--- config.mk ---
export PLATFORM = ihp-sg13g2
export DESIGN_NAME = elevator_scan_controller
export DESIGN_NICKNAME = d
export VERILOG_FILES = /design/src/rtl/elevator_pkg.sv /design/src/rtl/elevator_request_bank.sv /design/src/rtl/elevator_scan_controller.sv
export SDC_FILE = /design/constraint.sdc
export NUM_CORES = 1
export LEC_CHECK = 0
export BUFFER_PORTS_ARGS = -buffer_cell sg13g2_buf_2
export CORE_ASPECT_RATIO = 0.5
export CORE_UTILIZATION = 53
export CTS_CLUSTER_SIZE = 4
export DETAILED_ROUTE_END_ITERATION = 12
export GPL_TIMING_DRIVEN = 0
export PLACE_DENSITY = 0.84
export SLEW_MARGIN = 20
export SYNTH_ARGS = -nofsm -noshare
export SYNTH_HDL_FRONTEND = slang
export SYNTH_SLANG_ARGS = --single-unit
--- constraint.sdc ---
create_clock -name clk -period 2.15 [get_ports clk]
set_clock_uncertainty 0.15 [all_clocks]
set_input_delay 0.43 -clock clk [delete_from_list [all_inputs] [get_ports clk]]
set_output_delay 0.43 -clock clk [all_outputs]
set_load 0.02 [all_outputs]
--- src/rtl/elevator_pkg.sv ---
// Shared types and helpers for the SCAN elevator controller.
// Floor masks are carried at a fixed maximum width (MAX_FLOORS) so the
// helpers can live in a non-parameterised package; callers zero-extend.
package elevator_pkg;

    localparam int MAX_FLOORS = 64;

    typedef logic [MAX_FLOORS-1:0] floor_mask_t;

    typedef enum logic [1:0] {
        IDLE,
        MOVE_UP,
        MOVE_DOWN,
        DOOR
    } state_e;

    typedef enum logic {
        DIR_UP,
        DIR_DOWN
    } dir_e;

    // True when any mask bit strictly above at_floor is set.
    function automatic logic any_above(input floor_mask_t mask, input int at_floor);
        logic hit;
        hit = 1'b0;
        for (int i = 0; i < MAX_FLOORS; i++) begin
            if (i > at_floor && mask[i]) hit = 1'b1;
        end
        return hit;
    endfunction

    // True when any mask bit strictly below at_floor is set.
    function automatic logic any_below(input floor_mask_t mask, input int at_floor);
        logic hit;
        hit = 1'b0;
        for (int i = 0; i < MAX_FLOORS; i++) begin
            if (i < at_floor && mask[i]) hit = 1'b1;
        end
        return hit;
    endfunction

    function automatic dir_e flip_dir(input dir_e d);
        return (d == DIR_UP) ? DIR_DOWN : DIR_UP;
    endfunction

    // The bottom floor can only be left upwards, the top only downwards.
    function automatic dir_e bound_dir(input dir_e d, input int at_floor, input int top_floor);
        if (at_floor == 0) return DIR_UP;
        if (at_floor == top_floor) return DIR_DOWN;
        return d;
    endfunction

endpackage

--- src/rtl/elevator_request_bank.sv ---
// Latched request storage: car buttons plus hall UP/DOWN calls.
// A request stays set until the controller clears it; a clear wins over a
// button press in the same cycle, so a door standing open at a floor
// swallows new presses for that floor. Hall bits that have no meaning
// (UP at the top floor, DOWN at floor 0) are held at zero.
module elevator_request_bank #(
    parameter int NUM_FLOORS = 8
) (
    input  logic                  clk,
    input  logic                  rst,
    input  logic [NUM_FLOORS-1:0] call_up,
    input  logic [NUM_FLOORS-1:0] call_down,
    input  logic [NUM_FLOORS-1:0] car_select,
    input  logic [NUM_FLOORS-1:0] clr_car,
    input  logic [NUM_FLOORS-1:0] clr_up,
    input  logic [NUM_FLOORS-1:0] clr_down,
    output logic [NUM_FLOORS-1:0] car_req,
    output logic [NUM_FLOORS-1:0] up_req,
    output logic [NUM_FLOORS-1:0] down_req,
    output logic [NUM_FLOORS-1:0] req_pending
);

    localparam logic [NUM_FLOORS-1:0] UP_VALID   = {1'b0, {(NUM_FLOORS-1){1'b1}}};
    localparam logic [NUM_FLOORS-1:0] DOWN_VALID = {{(NUM_FLOORS-1){1'b1}}, 1'b0};

    logic [NUM_FLOORS-1:0] car_q,  car_d;
    logic [NUM_FLOORS-1:0] up_q,   up_d;
    logic [NUM_FLOORS-1:0] down_q, down_d;

    // Set on any press, clear on service, mask the meaningless hall bits.
    always_comb begin
        car_d  = (car_q  | car_select) & ~clr_car;
        up_d   = (up_q   | call_up)    & ~clr_up   & UP_VALID;
        down_d = (down_q | call_down)  & ~clr_down & DOWN_VALID;
    end

    // Request registers, emptied by reset.
    always_ff @(posedge clk or negedge rst) begin
        if (!rst) begin
            car_q  <= '0;
            up_q   <= '0;
            down_q <= '0;
        end else begin
            // NOTE: non-blocking assignments so every flop samples pre-edge values.
            car_q  <= car_d;
            up_q   <= up_d;
            down_q <= down_d;
        end
    end

    assign car_req     = car_q;
    assign up_req      = up_q;
    assign down_req    = down_q;
    assign req_pending = car_q | up_q | down_q;

endmodule

--- src/rtl/elevator_scan_controller.sv ---
// Parametrised N-floor elevator controller with a SCAN (collective) policy.
// The car keeps moving in its current direction while requests lie ahead,
// stops for car selections and hall calls that match its direction, and
// reverses only when nothing is left ahead. Travel and door dwell are timed
// by a shared down-counter.
// Optional feature macro: ELEV_DOOR_REOPEN_EN adds door_obstruct, which
// holds the door open (timer reloaded) while it is high.
module elevator_scan_controller
    import elevator_pkg::*;
#(
    parameter  int NUM_FLOORS    = 8,
    parameter  int TRAVEL_CYCLES = 16,
    parameter  int DOOR_CYCLES   = 32,
    localparam int FLOOR_W       = $clog2(NUM_FLOORS)
) (
    input  logic                  clk,
    input  logic                  rst,
    input  logic [NUM_FLOORS-1:0] call_up,
    input  logic [NUM_FLOORS-1:0] call_down,
    input  logic [NUM_FLOORS-1:0] car_select,
`ifdef ELEV_DOOR_REOPEN_EN
    input  logic                  door_obstruct,
`endif
    output logic [FLOOR_W-1:0]    current_floor,
    output logic                  door_open,
    output logic                  moving_up,
    output logic                  moving_down,
    output logic [NUM_FLOORS-1:0] req_pending
);

    localparam int CNT_MAX = (TRAVEL_CYCLES > DOOR_CYCLES) ? TRAVEL_CYCLES : DOOR_CYCLES;
    localparam int CNT_W   = $clog2(CNT_MAX + 1);
    localparam logic [CNT_W-1:0]   TRAVEL_LOAD = CNT_W'(TRAVEL_CYCLES - 1);
    localparam logic [CNT_W-1:0]   DOOR_LOAD   = CNT_W'(DOOR_CYCLES - 1);
    localparam int                 TOP_FLOOR   = NUM_FLOORS - 1;

    state_e               state_q, state_d;
    dir_e                 dir_q,   dir_d;
    logic [FLOOR_W-1:0]   floor_q, floor_d;
    logic [CNT_W-1:0]     cnt_q,   cnt_d;

    logic [NUM_FLOORS-1:0] car_req, up_req, down_req, pending;
    logic [NUM_FLOORS-1:0] clr_car, clr_up, clr_down;
    floor_mask_t           pend_ext;

    // Decision terms evaluated at the floor the car is at (IDLE) or is
    // about to reach (last travel cycle).
    logic [FLOOR_W-1:0] tgt_floor;
    dir_e               base_dir, fdir, door_dir;
    logic               above_tgt, below_tgt;
    logic               car_here, up_here, down_here;
    logic               ahead_f, behind_f, match_f, opp_f;
    logic               ahead_m, match_m;
    logic               serve_here, stop_here;
    logic               door_hold;

`ifdef ELEV_DOOR_REOPEN_EN
    assign door_hold = door_obstruct;
`else
    assign door_hold = 1'b0;
`endif

    elevator_request_bank #(
        .NUM_FLOORS (NUM_FLOORS)
    ) u_req_bank (
        .clk         (clk),
        .rst         (rst),
        .call_up     (call_up),
        .call_down   (call_down),
        .car_select  (car_select),
        .clr_car     (clr_car),
        .clr_up      (clr_up),
        .clr_down    (clr_down),
        .car_req     (car_req),
        .up_req      (up_req),
        .down_req    (down_req),
        .req_pending (pending)
    );

    // Widen the pending mask to the helper-function width.
    always_comb begin
        pend_ext                 = '0;
        pend_ext[NUM_FLOORS-1:0] = pending;
    end

    // Evaluate the request picture at the floor of interest.
    always_comb begin
        tgt_floor = floor_q;
        base_dir  = dir_q;
        if (state_q == MOVE_UP) begin
            tgt_floor = floor_q + FLOOR_W'(1);
            base_dir  = DIR_UP;
        end else if (state_q == MOVE_DOWN) begin
            tgt_floor = floor_q - FLOOR_W'(1);
            base_dir  = DIR_DOWN;
        end

        above_tgt = any_above(pend_ext, int'(tgt_floor));
        below_tgt = any_below(pend_ext, int'(tgt_floor));
        car_here  = car_req[tgt_floor];
        up_here   = up_req[tgt_floor];
        down_here = down_req[tgt_floor];

        // Stop test while travelling uses the motion direction itself.
        ahead_m   = (base_dir == DIR_UP) ? above_tgt : below_tgt;
        match_m   = (base_dir == DIR_UP) ? up_here   : down_here;
        stop_here = car_here | match_m | ~ahead_m;

        // Service decisions use the direction clamped at the end floors.
        fdir     = bound_dir(base_dir, int'(tgt_floor), TOP_FLOOR);
        ahead_f  = (fdir == DIR_UP) ? above_tgt : below_tgt;
        behind_f = (fdir == DIR_UP) ? below_tgt : above_tgt;
        match_f  = (fdir == DIR_UP) ? up_here   : down_here;
        opp_f    = (fdir == DIR_UP) ? down_here : up_here;

        // An opposite hall call is only worth a stop when nothing lies
        // ahead; otherwise IDLE would reopen the door for it forever.
        serve_here = car_here | match_f | (opp_f & ~ahead_f);
        door_dir   = (~ahead_f & ~car_here & ~match_f & opp_f) ? flip_dir(fdir) : fdir;
    end

    // Next-state, direction, floor and timer logic.
    always_comb begin
        // NOTE: every output of this block gets a default first so no path infers a latch.
        state_d = state_q;
        dir_d   = dir_q;
        floor_d = floor_q;
        cnt_d   = cnt_q;

        unique case (state_q)
            IDLE: begin
                if (serve_here) begin
                    state_d = DOOR;
                    dir_d   = door_dir;
                    cnt_d   = DOOR_LOAD;
                end else if (ahead_f) begin
                    dir_d   = fdir;
                    state_d = (fdir == DIR_UP) ? MOVE_UP : MOVE_DOWN;
                    cnt_d   = TRAVEL_LOAD;
                end else if (behind_f) begin
                    dir_d   = flip_dir(fdir);
                    state_d = (fdir == DIR_UP) ? MOVE_DOWN : MOVE_UP;
                    cnt_d   = TRAVEL_LOAD;
                end else begin
                    dir_d   = fdir;
                end
            end

            MOVE_UP, MOVE_DOWN: begin
                if (cnt_q == '0) begin
                    floor_d = tgt_floor;
                    if (stop_here) begin
                        state_d = DOOR;
                        dir_d   = door_dir;
                        cnt_d   = DOOR_LOAD;
                    end else begin
                        cnt_d   = TRAVEL_LOAD;
                    end
                end else begin
                    cnt_d = cnt_q - CNT_W'(1);
                end
            end

            DOOR: begin
                if (door_hold) begin
                    cnt_d = DOOR_LOAD;
                end else if (cnt_q == '0) begin
                    state_d = IDLE;
                end else begin
                    cnt_d = cnt_q - CNT_W'(1);
                end
            end

            default: state_d = IDLE;
        endcase
    end

    // While the door is (or is becoming) open, service this floor's
    // car request and the hall call matching the travel direction.
    always_comb begin
        clr_car  = '0;
        clr_up   = '0;
        clr_down = '0;
        if (state_d == DOOR) begin
            clr_car[floor_d] = 1'b1;
            if (dir_d == DIR_UP) clr_up[floor_d]   = 1'b1;
            else                 clr_down[floor_d] = 1'b1;
        end
    end

    // Controller state registers; reset parks the car at floor 0.
    always_ff @(posedge clk or negedge rst) begin
        if (!rst) begin
            state_q <= IDLE;
            dir_q   <= DIR_UP;
            floor_q <= '0;
            cnt_q   <= '0;
        end else begin
            state_q <= state_d;
            dir_q   <= dir_d;
            floor_q <= floor_d;
            cnt_q   <= cnt_d;
        end
    end

    assign current_floor = floor_q;
    assign door_open     = (state_q == DOOR);
    assign moving_up     = (state_q == MOVE_UP);
    assign moving_down   = (state_q == MOVE_DOWN);
    assign req_pending   = pending;

endmodule

# == Yosys cells after proc, flatten, opt, wreduce, memory -nomap -nowiden ==
# Cells that the tools add are included.
# classes
add_sub_neg,3
order_cmp,17
n_eq_ne,7
mux,70
bitwise_logic,23
n_reduce_logical,20
# op_table
op,count
$mux W1,40
$mux W6,5
$mux W8,3
$or A8 B8 Y8,3
$pmux W6 S3,1
$and A8 B8 Y8,2
$mux W2,8
$not A8 Y8,2
$logic_and A1 B1 Y1,15
$mux W7,2
$gt A3 B3 Y1 const A,4
$mux W3,4
$bmux W1 S3,3
$lt A3 B3 Y1 const A,3
$lt A3 B4 Y1 const B,2
$or A8 B7 Y8,1
$and A7 B7 Y7,1
$not A7 Y7,1
$or A7 B7 Y7,1
$eq A2 B2 Y1 const B,3
$gt A2 B3 Y1 const A,2
$logic_not A6 Y1,1
$lt A1 B3 Y1 const A,2
$lt A2 B3 Y1 const A,2
20 further kinds,29
# word_totals
regBits,34
input_bits,26
elab_cells,147

# == Logic depth before layout (Yosys ltp) ==
# Gate-level depths: netlist (run 1).
# depth
word_depth,25
ltp_mapped,16

# == By module ==
# From an unflattened synthesis (run 1), not the netlist that was laid out.
# unflattened
hier_cells,352
hier_area_um2,4813.0
# modules_own_cells
module,instances,cells_per_inst,area_each_um2,seq_area_each_um2
elevator_scan_controller,1,275,3299.8,587.9
elevator_request_bank,1,77,1513.2,1077.8

# == Least setup slack after synthesis (run 1) ==
# Ideal clock, no wire load.
# synth_path
path_kind,flip-flop to flip-flop
startpoint,reg state_q[0]
endpoint,"reg u_req_bank.down_q[4], in the netlist u_req_bank.down_req[4]"
setup_time_ns,0.126
arrival_ns,2.079
required_ns,1.874
slack_ns,-0.205
stages_incl_launch_ff,15
synth_period_minus_slack_ns,2.355
cell_sequence,dfrbpq_1 > buf_8 > xor2_1 > xnor2_1 > a21oi_1 > o21ai_1 > a221oi_1 > nor3_1 > a221oi_1 > o21ai_1 > and2_1 > or4_1 > buf_8 > inv_8 > a21oi_2
# synth_between
elab_chain_len,25
elab_cells_between_ends,112
cone_classes,order compare (16); eq/ne (5); mux (59); bitwise (14); reduce/logical (18)
# synth_rtl
element,line_no,text
"start, declared",elevator_scan_controller.sv:37,"state_e state_q, state_d;"
"start signal, assigned",elevator_scan_controller.sv:199,state_q <= state_d;
$eq A2 B2 Y1,"elevator_scan_controller.sv:93, elevator_scan_controller.sv:130",
$mux W3,elevator_scan_controller.sv:93,end else if (state_q == MOVE_DOWN) begin
$mux W3,elevator_scan_controller.sv:90,if (state_q == MOVE_UP) begin
$gt A1 B3 Y1 or $lt A1 B3 Y1 (tied branches),"elevator_pkg.sv:27, elevator_pkg.sv:37",
$logic_and A1 B1 Y1 (on tied branches),"elevator_pkg.sv:27, elevator_pkg.sv:37",
$mux W1 (on tied branches) (7 in series),"elevator_pkg.sv:27, elevator_pkg.sv:37",
$mux W1,elevator_scan_controller.sv:111,ahead_f = (fdir == DIR_UP) ? above_tgt : below_tgt;
$not A1 Y1,"elevator_scan_controller.sv:118, elevator_scan_controller.sv:119",
[... 5 more ...],-,
$mux W1,elevator_scan_controller.sv:150,if (cnt_q == '0) begin
$pmux W1 S2 *,elevator_scan_controller.sv:130,unique case (state_q)
net dir_d,elevator_scan_controller.sv:38,"dir_e dir_q, dir_d;"
$mux W8 *,elevator_scan_controller.sv:186,if (dir_d == DIR_UP) clr_up[floor_d] = 1'b1;
$mux W8 *,elevator_scan_controller.sv:184,if (state_d == DOOR) begin
$not A8 Y8 *,elevator_request_bank.sv:34,down_d = (down_q | call_down) & ~clr_down & DOWN_VALID;
$and A8 B8 Y8 *,elevator_request_bank.sv:34,
net u_req_bank.down_d[4],elevator_request_bank.sv:28,"logic [NUM_FLOORS-1:0] down_q, down_d;"
"end signal, assigned",elevator_request_bank.sv:47,down_q <= down_d;
"end, declared",elevator_request_bank.sv:28,
# Mark *: on every way through the listed nets, which the timed path passes. The rest lies on a longest branch. The select of a mux whose other input is x is not followed.
# A chain may end at the register's enable or synchronous reset.

# == Final worst setup path (run 1) ==
# layout_path
startpoint,reg state_q[1]
endpoint,"reg u_req_bank.up_q[1], in the netlist u_req_bank.up_req[1]"
# layout_between
elab_chain_len,25
elab_cells_between_ends,112
cone_classes,order compare (16); eq/ne (5); mux (59); bitwise (14); reduce/logical (18)
# layout_rtl
element,line_no,text
$eq A2 B2 Y1,"elevator_scan_controller.sv:93, elevator_scan_controller.sv:130",
$mux W3,elevator_scan_controller.sv:93,
$mux W3,elevator_scan_controller.sv:90,
$gt A1 B3 Y1 or $lt A1 B3 Y1 (tied branches),"elevator_pkg.sv:27, elevator_pkg.sv:37",
$logic_and A1 B1 Y1 (on tied branches),"elevator_pkg.sv:27, elevator_pkg.sv:37",
$mux W1 (on tied branches) (7 in series),"elevator_pkg.sv:27, elevator_pkg.sv:37",
$mux W1,elevator_scan_controller.sv:111,
$not A1 Y1,"elevator_scan_controller.sv:118, elevator_scan_controller.sv:119",
[... 4 more ...],-,
$mux W1,elevator_scan_controller.sv:152,if (stop_here) begin
$mux W1,elevator_scan_controller.sv:150,
$pmux W1 S2,elevator_scan_controller.sv:130,
$mux W7,elevator_scan_controller.sv:186,
$mux W7 *,elevator_scan_controller.sv:184,
$not A7 Y7 *,elevator_request_bank.sv:33,up_d = (up_q | call_up) & ~clr_up & UP_VALID;
$and A7 B7 Y7 *,elevator_request_bank.sv:33,
net u_req_bank.up_d[1],elevator_request_bank.sv:27,"logic [NUM_FLOORS-1:0] up_q, up_d;"
"end signal, assigned",elevator_request_bank.sv:46,up_q <= up_d;
"end, declared",elevator_request_bank.sv:27,
# Marked as above.

==> impl_metrics.toml, run 1 <==
[status]
status = "finished, violations left"
failed_checks = "negative setup slack"

[synth]
ys.flop_type = "dfrbpq_1"
synth.largest_area_cell = "dfrbpq_1"
syn-num-nets = 365
yosys_warnings = 1
synth_area_leaders = "dfrbpq_1 35%, nor2_1 7.2%, a21oi_1 4.8%, o21ai_1 4.8%, nand2_1 4.4%"
synth.distinct_cells = 37
synthCells = 339
syn_avg_cell_area_sq_um = 14.0
synth_area_sq_mm = 0.00474
synth_top_area_share_pct = 35.1
yosysSeqAreaShare_pct = 35.1
ys_seq_elements = 34

[power]
power.share.clock_pct = 7.8
power-per-cell-area_mw_per_mm2 = 698
leakagePower_nw = 205
switchingPower_mw = 1.82
internal_power_mw = 2.52
ir_drop_mv = 18.4
pwr-share-comb_pct = 65.9
p_seq_share_pct = 26.3
switching_share_pct = 42.0

[worst_setup_path]
cp.arrival_ns = 2.51
cp.required_ns = 2.09
cp_num_buf_inv = 9
cp_slowest_stage_delay_ns = 0.20
setup.worst_path.class = "reg -> reg"
cp-end-kind = "register"
endpoint = "u_req_bank.up_req[1]"
r2r_slack_ns = -0.42
path_max_fanout = 8
startpoint = "state_q[1]"
crit_chain = "buf_8 -> nand2b_2 -> inv_2 -> buf_8 -> buf_8 -> a22oi_1 -> xnor2_1 -> buf_4 -> buf_1 -> nor2_2 -> o21ai_1 -> a21o_1 -> a221oi_1 -> buf_2 -> buf_2 -> o21ai_1 -> and2_1 -> or4_1 -> buf_8 -> a22oi_1"
reg2regPathDepth = 20
reg2reg_from = "state_q[1]"
crit_top_cell = "buf_8"
cp-start-kind = "register"
crit_path_top_delay_cell = "or4_1"
cp.depth = 20
timing.rr.end = "u_req_bank.up_req[1]"
crit_family = "buffers and inverters"

[detailed_routing]
drt_iter0_markers = 334
ant_nets = 0
totalWireLength_mm = 13.7
first_pass_iters = 5
drc = 0
vias = 3308
wl_per_cell_um = 29.1
via_per_inst = 7.02

[timing]
finalCritPeriodShare_pct = 120
fin_crit_ns = 2.57
finalSetupViolCount = 31
rsz0062_at_grt = "yes"
tightestPinTransition_ns = 0.350
timing_hold_violations_final = 0
drv_fanout = 0
max_freq_ghz = 0.389
final_max_slew_viol_count = 0
fin_hold_ws_ns = 0.168
slew_headroom_pct = 86.1
fin_ws_ns = -0.420

[placement]
dpl_worst_slack_ns = -0.967
gp_congestion = 0.514
portBuffers = 37
dp_hpwl_mm = 8.94

[job]
cap_violations = 0

[floorplan]
die_area_sq_mm = 0.0172
row_count = 17
initial_core_util_pct = 55.3
ios = 40
die_w_um = 169
core_area_sq_mm = 0.00857
tap_cells = 0
die_y_um = 102

[min_path]
min_path_type = "reg -> reg"

[global_routing]
grt_pass1_vias = 3124
antenna_found_initial = 0
overflow = 0
grt_pass1_wl_mm = 21.2
grt_max_degree = 9
grt_usage_pct = 10.7

[clocking]
numCtsBuffers = 9
path_clk_slew_ns = 0.05
cts-root-buf = "buf_4"
clock_sinks = 34
cts_tree = "done"
htreeDepth = 3
clock_path_buffers = 2
clk_latency_ns = 0.22

[cells_and_area]
fill_cells = 335
layout-drive-gt1-share_pct = 28.7
n_antenna_cell = 0
final_common_cell = "buf_2"
syn2layout_area_growth_pct = 31.4
layout_common_cells = "64 x buf_2, 49 x buf_1, 42 x nor2_1"
fin_nets = 492
[final cells by class]
type	instances	area, sq um	area share (%)
Timing Repair Buffer	116	1140	18.3
Inverter	20	142	2.27
Buffer	14	198	3.18
Multi-Input combinational cell	271	2910	46.7
Clock buffer	10	138	2.22
Clock inverter	6	32.7	0.525
Sequential cell	34	1670	26.8
[synthesized netlist by cell type, types with 8 or more instances]
cell type and n:
a21o_1 10, a21oi_1 25, a221oi_1 8, a22oi_1 10, buf_1 8, dfrbpq_1 34, inv_1 18, mux2_1 8
nand2_1 29, nand2b_1 11, nand3_1 13, nor2_1 47, nor2b_1 8, nor3_1 14, o21ai_1 25, xnor2_1 9
[flip-flops by register name, summed over array words and instances (netlist names)]
signal               cells
u_req_bank.down_req      7
current_floor            3
dir_q                    1
u_req_bank.car_req       8
state_q                  2
cnt_q                    6
u_req_bank.up_req        7
[per-stage QoR]
stage | setup TNS, ns | power [mW] | area, sq um | std cells | util (%)
2_1_floorplan | -3.68 | 2.52 | 4760 | 339 | -
3_3_place_gp | -15.87 | 2.89 | 5090 | 376 | 59.4
4_1_cts | -5.14 | 3.94 | 6070 | 472 | 70.8
6_report | -9.59 | 4.34 | 6230 | 471 | 72.6
3_5_place_dp | -25.02 | 3.01 | 5220 | 393 | 60.8
5_1_grt | -12.97 | 4.59 | 6230 | 471 | 72.6
[how the worst min path moves through the flow]
stage / start / slack (ns) / endpoint / cells past startpoint
CTS: cnt_q[2] / 0.16 / cnt_q[2] / 1
global route: cnt_q[2] / 0.19 / cnt_q[2] / 2
detailed placement: cnt_q[2] / 0.15 / cnt_q[2] / 1
finish: cnt_q[2] / 0.17 / cnt_q[2] / 2
global placement: cnt_q[2] / 0.12 / cnt_q[2] / 1
floorplan: cnt_q[2] / 0.11 / cnt_q[2] / 1
[worst min-delay path, stage by stage, from the launching register on]
cell and delay [ns]:
dfrbpq_1 0.20, a21oi_2 0.05, a21oi_1 0.04
[power groups by stage]
stage	sequential (mW)	clock, mW	combinational [mW]
2_1_floorplan	1.12	0	1.39
3_3_place_gp	1.14	0	1.75
3_5_place_dp	1.15	0	1.86
4_1_cts	1.14	0.342	2.46
5_1_grt	1.16	0.375	3.06
6_report	1.14	0.338	2.86
[per-layer routing]
metal   track usage, %  wire length [um]  up-vias
Metal1               -                 -     1484
Metal2            27.5              5980     1463
Metal3            15.4              5490      338
Metal4            1.64              2130       23
Metal5               0               130        -
[logic make-up (layout without fill, tap and decap cells)]
family	count (synthesis)	count (layout)	share of synthesized area, %
and+or+nand+nor	165	165	32.2
AOI/OAI and AO/OA	85	85	19.1
DFF	34	34	35.1
buffers and inverters	34	166	6.01
xor gates and xnor gates	12	12	3.68
muxes	9	9	3.87
[what timing repair did]
item                       4_1_cts  5_1_grt
pin swaps                       33       32
gates resized for setup         45       30
hold buffers                     0        0
setup buffers                   65       13
setup endpoints to repair       31       31
Note: power is estimated with default switching activity, not from simulation.
==> run 2: changes to the inputs <==
Settings changed: PLACE_DENSITY 0.84 to 0.78.
==> impl_metrics.toml, run 2 (synthesis results as in run 1) <==
[cells_and_area]
final_common_cell = "buf_2"
fin_cells = 462
n_antenna_cell = 0
largest_register_ffs = 8
fin_nets = 484
layout_common_cells = "56 x buf_2, 48 x buf_1, 43 x nor2_1"
layout-drive-gt1-share_pct = 27.3
syn2layout_area_growth_pct = 29.4

[global_routing]
grt_pass1_vias = 3011
busiest_layer = "Metal2"
overflow = 0
grt_util_metal3_pct = 15.9
grt_pass1_wl_mm = 19.9
grt_max_degree = 9
grtUsagemetal2_pct = 24.1
grt_usage_pct = 10.1
grtUsagemetal4_pct = 1.59
antenna_found_initial = 0

[timing]
timing_hold_violations_final = 0
tightestPinTransition_ns = 0.312
fin_ws_ns = -0.433
finalCritPeriodShare_pct = 120
drv_fanout = 0
final_max_slew_viol_count = 0
fin_crit_ns = 2.58
fin_hold_ws_ns = 0.155
rsz0062_at_grt = "yes"
max_freq_ghz = 0.387
finalSetupTns_ns = -9.43
finalSetupViolCount = 31
slew_headroom_pct = 87.6

[floorplan]
die_area_sq_mm = 0.0172
die_y_um = 102
ios = 40
initial_core_util_pct = 55.3
core_area_sq_mm = 0.00857
row_count = 17
die_w_um = 169
tap_cells = 0

[clocking]
clk_latency_ns = 0.23
cts_tree = "done"
cts-root-buf = "buf_4"
htreeDepth = 3
clock_path_buffers = 2
clock_sinks = 34
path_clk_slew_ns = 0.04
numCtsBuffers = 9

[detailed_routing]
wl_per_cell_um = 27.5
totalWireLength_mm = 12.7
vias = 3163
first_pass_iters = 5
drt_iter0_markers = 385
via_per_inst = 6.85
ant_nets = 0
drc = 0

[status]
failed_checks = "negative setup slack"
status = "finished, violations left"

[placement]
dpl_worst_slack_ns = -0.998
gp_congestion = 0.491
dp_hpwl_mm = 9.03
portBuffers = 37
dpl.cell_count = 393

[min_path]
min_path_cells = 2
min_path_type = "reg -> reg"

[power]
power-per-cell-area_mw_per_mm2 = 679
ir_drop_mv = 10.5
leakagePower_nw = 198

[worst_setup_path]
cp_slowest_stage_delay_ns = 0.25
path_max_fanout = 8
crit_family = "simple AND/OR/NAND/NOR gates"
cp-end-kind = "register"
crit_path_top_delay_cell = "mux4_1"
cp-start-kind = "register"
r2r_slack_ns = -0.43
setup.worst_path.class = "reg -> reg"
cp_num_buf_inv = 7
reg2regPathDepth = 17
cp.depth = 17
cp.arrival_ns = 2.55
crit_chain = "buf_8 -> nand2b_2 -> inv_4 -> a22oi_1 -> xor2_1 -> buf_2 -> mux4_1 -> nand2b_2 -> a221oi_1 -> a221oi_1 -> buf_1 -> nand4_1 -> nor2_1 -> or4_1 -> buf_8 -> inv_16 -> buf_4"
cp.required_ns = 2.11

[job]
cap_violations = 0
[run 2: changes by cell type in the layout (fill, tap and decap cells not counted), moves of 2 or more]
cell,before,now
dfrbpq_2,1,3
a21oi_2,18,14
nand2b_1,11,9
dfrbpq_1,33,31
buf_2,64,56
nand2b_2,1,3
a21oi_1,14,18
[run 2: final cells by class]
type                            count  area [sq um]
Timing Repair Buffer              109          1060
Sequential cell                    34          1670
Inverter                           20           145
Clock buffer                        9           131
Multi-Input combinational cell    271          2900
Clock inverter                      6          32.7
Fill cell                         393          2440
Buffer                             13           198
[run 2: worst min-delay path: stages, from the launching register on]
cell	delay, ns
dfrbpq_1	0.20
a21oi_2	0.04
a21oi_1	0.03
[run 2: path summary, 6_finish.rpt]
check | to | start
max | dir_q | state_q[1]
min | cnt_q[2] | cnt_q[2]
max reg2reg | dir_q | state_q[1]
min reg2reg | cnt_q[2] | cnt_q[2]
max in group asynchronous | u_req_bank.car_req[0] | rst
min in group asynchronous | state_q[1] | rst
[run 2: what timing repair did]
item / 4_1_cts / 5_1_grt
endpoints found under the setup margin: 31 / 31
gates resized for setup: 44 / 25
setup buffers: 37 / 21
hold buffers: 0 / 0
endpoints found under the hold margin: 0 / 0
pin swaps: 31 / 28
[run 2: per-layer routing]
layer	part of all wire (%)	up-vias	routed length, um
Metal1	-	1468	-
Metal2	45	1408	5730
Metal3	43	276	5410
Metal4	12	11	1490
Metal5	0.65	-	83
[run 2: through the flow]
stage                     total power, mW  cell area (sq um)  utilization (%)
after floorplan                      2.52               4760                -
after global placement               2.91               5090             59.4
after detailed placement             3.02               5220             60.8
after CTS                            3.84               5860             68.3
after global routing                 4.40               6130             71.5
final                                4.17               6130             71.5
[run 2: where the power goes]
part	switching, mW	internal [mW]
clock network	0.163	0.162
logic	1.45	1.24
registers	0.107	1.04
==> run 3: changes to the inputs <==
Settings changed: GPL_TIMING_DRIVEN 0 to default, REMOVE_ABC_BUFFERS from default to 1.
==> impl_metrics.toml, run 3 (synthesis results as in run 1) <==
[timing]
rsz0062_at_grt = "yes"
drv_fanout = 0
final_max_slew_viol_count = 0
fin_crit_ns = 2.35
fin_hold_ws_ns = 0.161
slew_headroom_pct = 85.7
fin_ws_ns = -0.204
finalSetupViolCount = 26
max_freq_ghz = 0.425
tightestPinTransition_ns = 0.360
finalSetupTns_ns = -4.36
finalCritPeriodShare_pct = 109
timing_hold_violations_final = 0

[floorplan]
die_y_um = 102
die_w_um = 169
core_area_sq_mm = 0.00857
initial_core_util_pct = 55.3
row_count = 17
tap_cells = 0
ios = 40
die_area_sq_mm = 0.0172

[clocking]
cts-root-buf = "buf_4"
clock_sinks = 34
clk_latency_ns = 0.23
cts_tree = "done"
clock_path_buffers = 2
path_clk_slew_ns = 0.04
htreeDepth = 3
numCtsBuffers = 9

[status]
status = "finished, violations left"
failed_checks = "negative setup slack"

[power]
power-per-cell-area_mw_per_mm2 = 669
ir_drop_mv = 10.7
leakagePower_nw = 189

[worst_setup_path]
setup.worst_path.class = "reg -> reg"
crit_chain = "buf_2 -> inv_1 -> buf_2 -> buf_8 -> nand2_1 -> nand3_1 -> a221oi_1 -> buf_1 -> buf_1 -> or2_1 -> and2_2 -> o21ai_1 -> o21ai_1 -> and3_2 -> nor4_2 -> buf_2 -> a21oi_2"
cp-end-kind = "register"
crit_family = "buffers and inverters"
cp.required_ns = 2.10
cp_num_buf_inv = 7
cp.arrival_ns = 2.31
path_max_fanout = 4
cp_slowest_stage_delay_ns = 0.25
crit_path_top_delay_cell = "and3_2"
cp-start-kind = "register"
r2r_slack_ns = -0.20
crit_top_cell = "buf_2"

[cells_and_area]
final_common_cell = "buf_1"
fin_cells = 508
syn2layout_area_growth_pct = 34.6
n_antenna_cell = 0
fin_nets = 530
layout-drive-gt1-share_pct = 24.4
layout_common_cells = "97 x buf_1, 59 x buf_2, 45 x nor2_1"
final_area_sq_mm = 0.00638
final_util_pct = 74.4
largest_register_ffs = 8

[placement]
dpl_cell_area_sq_mm = 0.00576
gp_congestion = 0.550
portBuffers = 37
dpl.cell_count = 464
dp_hpwl_mm = 9.57

[detailed_routing]
route.metal3.wl_mm = 5.40
wl_per_cell_um = 25.1
vias = 3168
drt-metal2-wl_mm = 6.22
via_per_inst = 6.24
wl_metal4_mm = 1.09
ant_nets = 0
totalWireLength_mm = 12.7
drt_iter0_markers = 355
first_pass_iters = 4
drc = 0

[min_path]
min_path_type = "reg -> reg"

[global_routing]
grt_max_degree = 9
grt_pass1_wl_mm = 19.8
overflow = 0
grt_usage_pct = 9.98
antenna_found_initial = 0
grt_pass1_vias = 3063

[job]
cap_violations = 0
run 3: cell count changes in the layout (fill, tap and decap cells not counted), sizes merged:
cell,delta
buf,+46
run 3: per-stage QoR:
step | worst slack [ns] | total power, mW
detailed placement | -0.257 | 3.35
floorplan | -0.465 | 2.21
CTS | -0.156 | 4.04
global route | -0.386 | 4.54
finish | -0.204 | 4.27
global placement | -0.126 | 3.24
run 3: what timing repair did:
action | 4_1_cts | 5_1_grt
resized for setup | 26 | 21
setup buffers | 29 | 4
pin swaps | 32 | 23
setup endpoints to repair | 29 | 31
hold buffers | 0 | 0
run 3: layout make-up:
cell class              count  area (sq um)
repair buffers            168          1510
flip-flops and latches     34          1670
clock inverters             6          32.7
inverters                  20           140
clock buffers               9           131
fillers                   355          2200
multi-input cells         271          2890
run 3: worst register-to-register path, stage by stage (launching register included):
cell	delay (ns)
dfrbpq_2	0.22
buf_2	0.11
inv_1	0.07
buf_2	0.11
buf_8	0.08
nand2_1	0.05
nand3_1	0.08
a221oi_1	0.24
buf_1	0.13
buf_1	0.07
or2_1	0.07
and2_2	0.13
o21ai_1	0.07
o21ai_1	0.14
and3_2	0.25
nor4_2	0.06
buf_2	0.12
a21oi_2	0.07
run 3: worst paths after layout:
| path | endpoint | startpoint | cells after the start |
|---|---|---|---|
| min in group asynchronous | dir_q | rst | 1 |
| max in group asynchronous | u_req_bank.down_req[4] | rst | 3 |
| hold reg to reg | cnt_q[5] | cnt_q[5] | 2 |
| setup / recovery | u_req_bank.down_req[4] | current_floor[0] | 17 |
| hold / removal | cnt_q[5] | cnt_q[5] | 2 |
| setup reg to reg | u_req_bank.down_req[4] | current_floor[0] | 17 |
run 3: per-layer routing:
metal	track usage [%]	vias to the layer above	share of wire, %
Metal2	25.6	1409	49
Metal5	0	-	0.16
Metal4	0.424	8	8.6
Metal3	15.2	200	42
Metal1	-	1551	-
run 3: power breakdown:
part | internal, mW | switching, mW
sequential | 1.04 | 0.0875
clock | 0.162 | 0.167
combinational | 1.35 | 1.46
total | 2.56 | 1.71
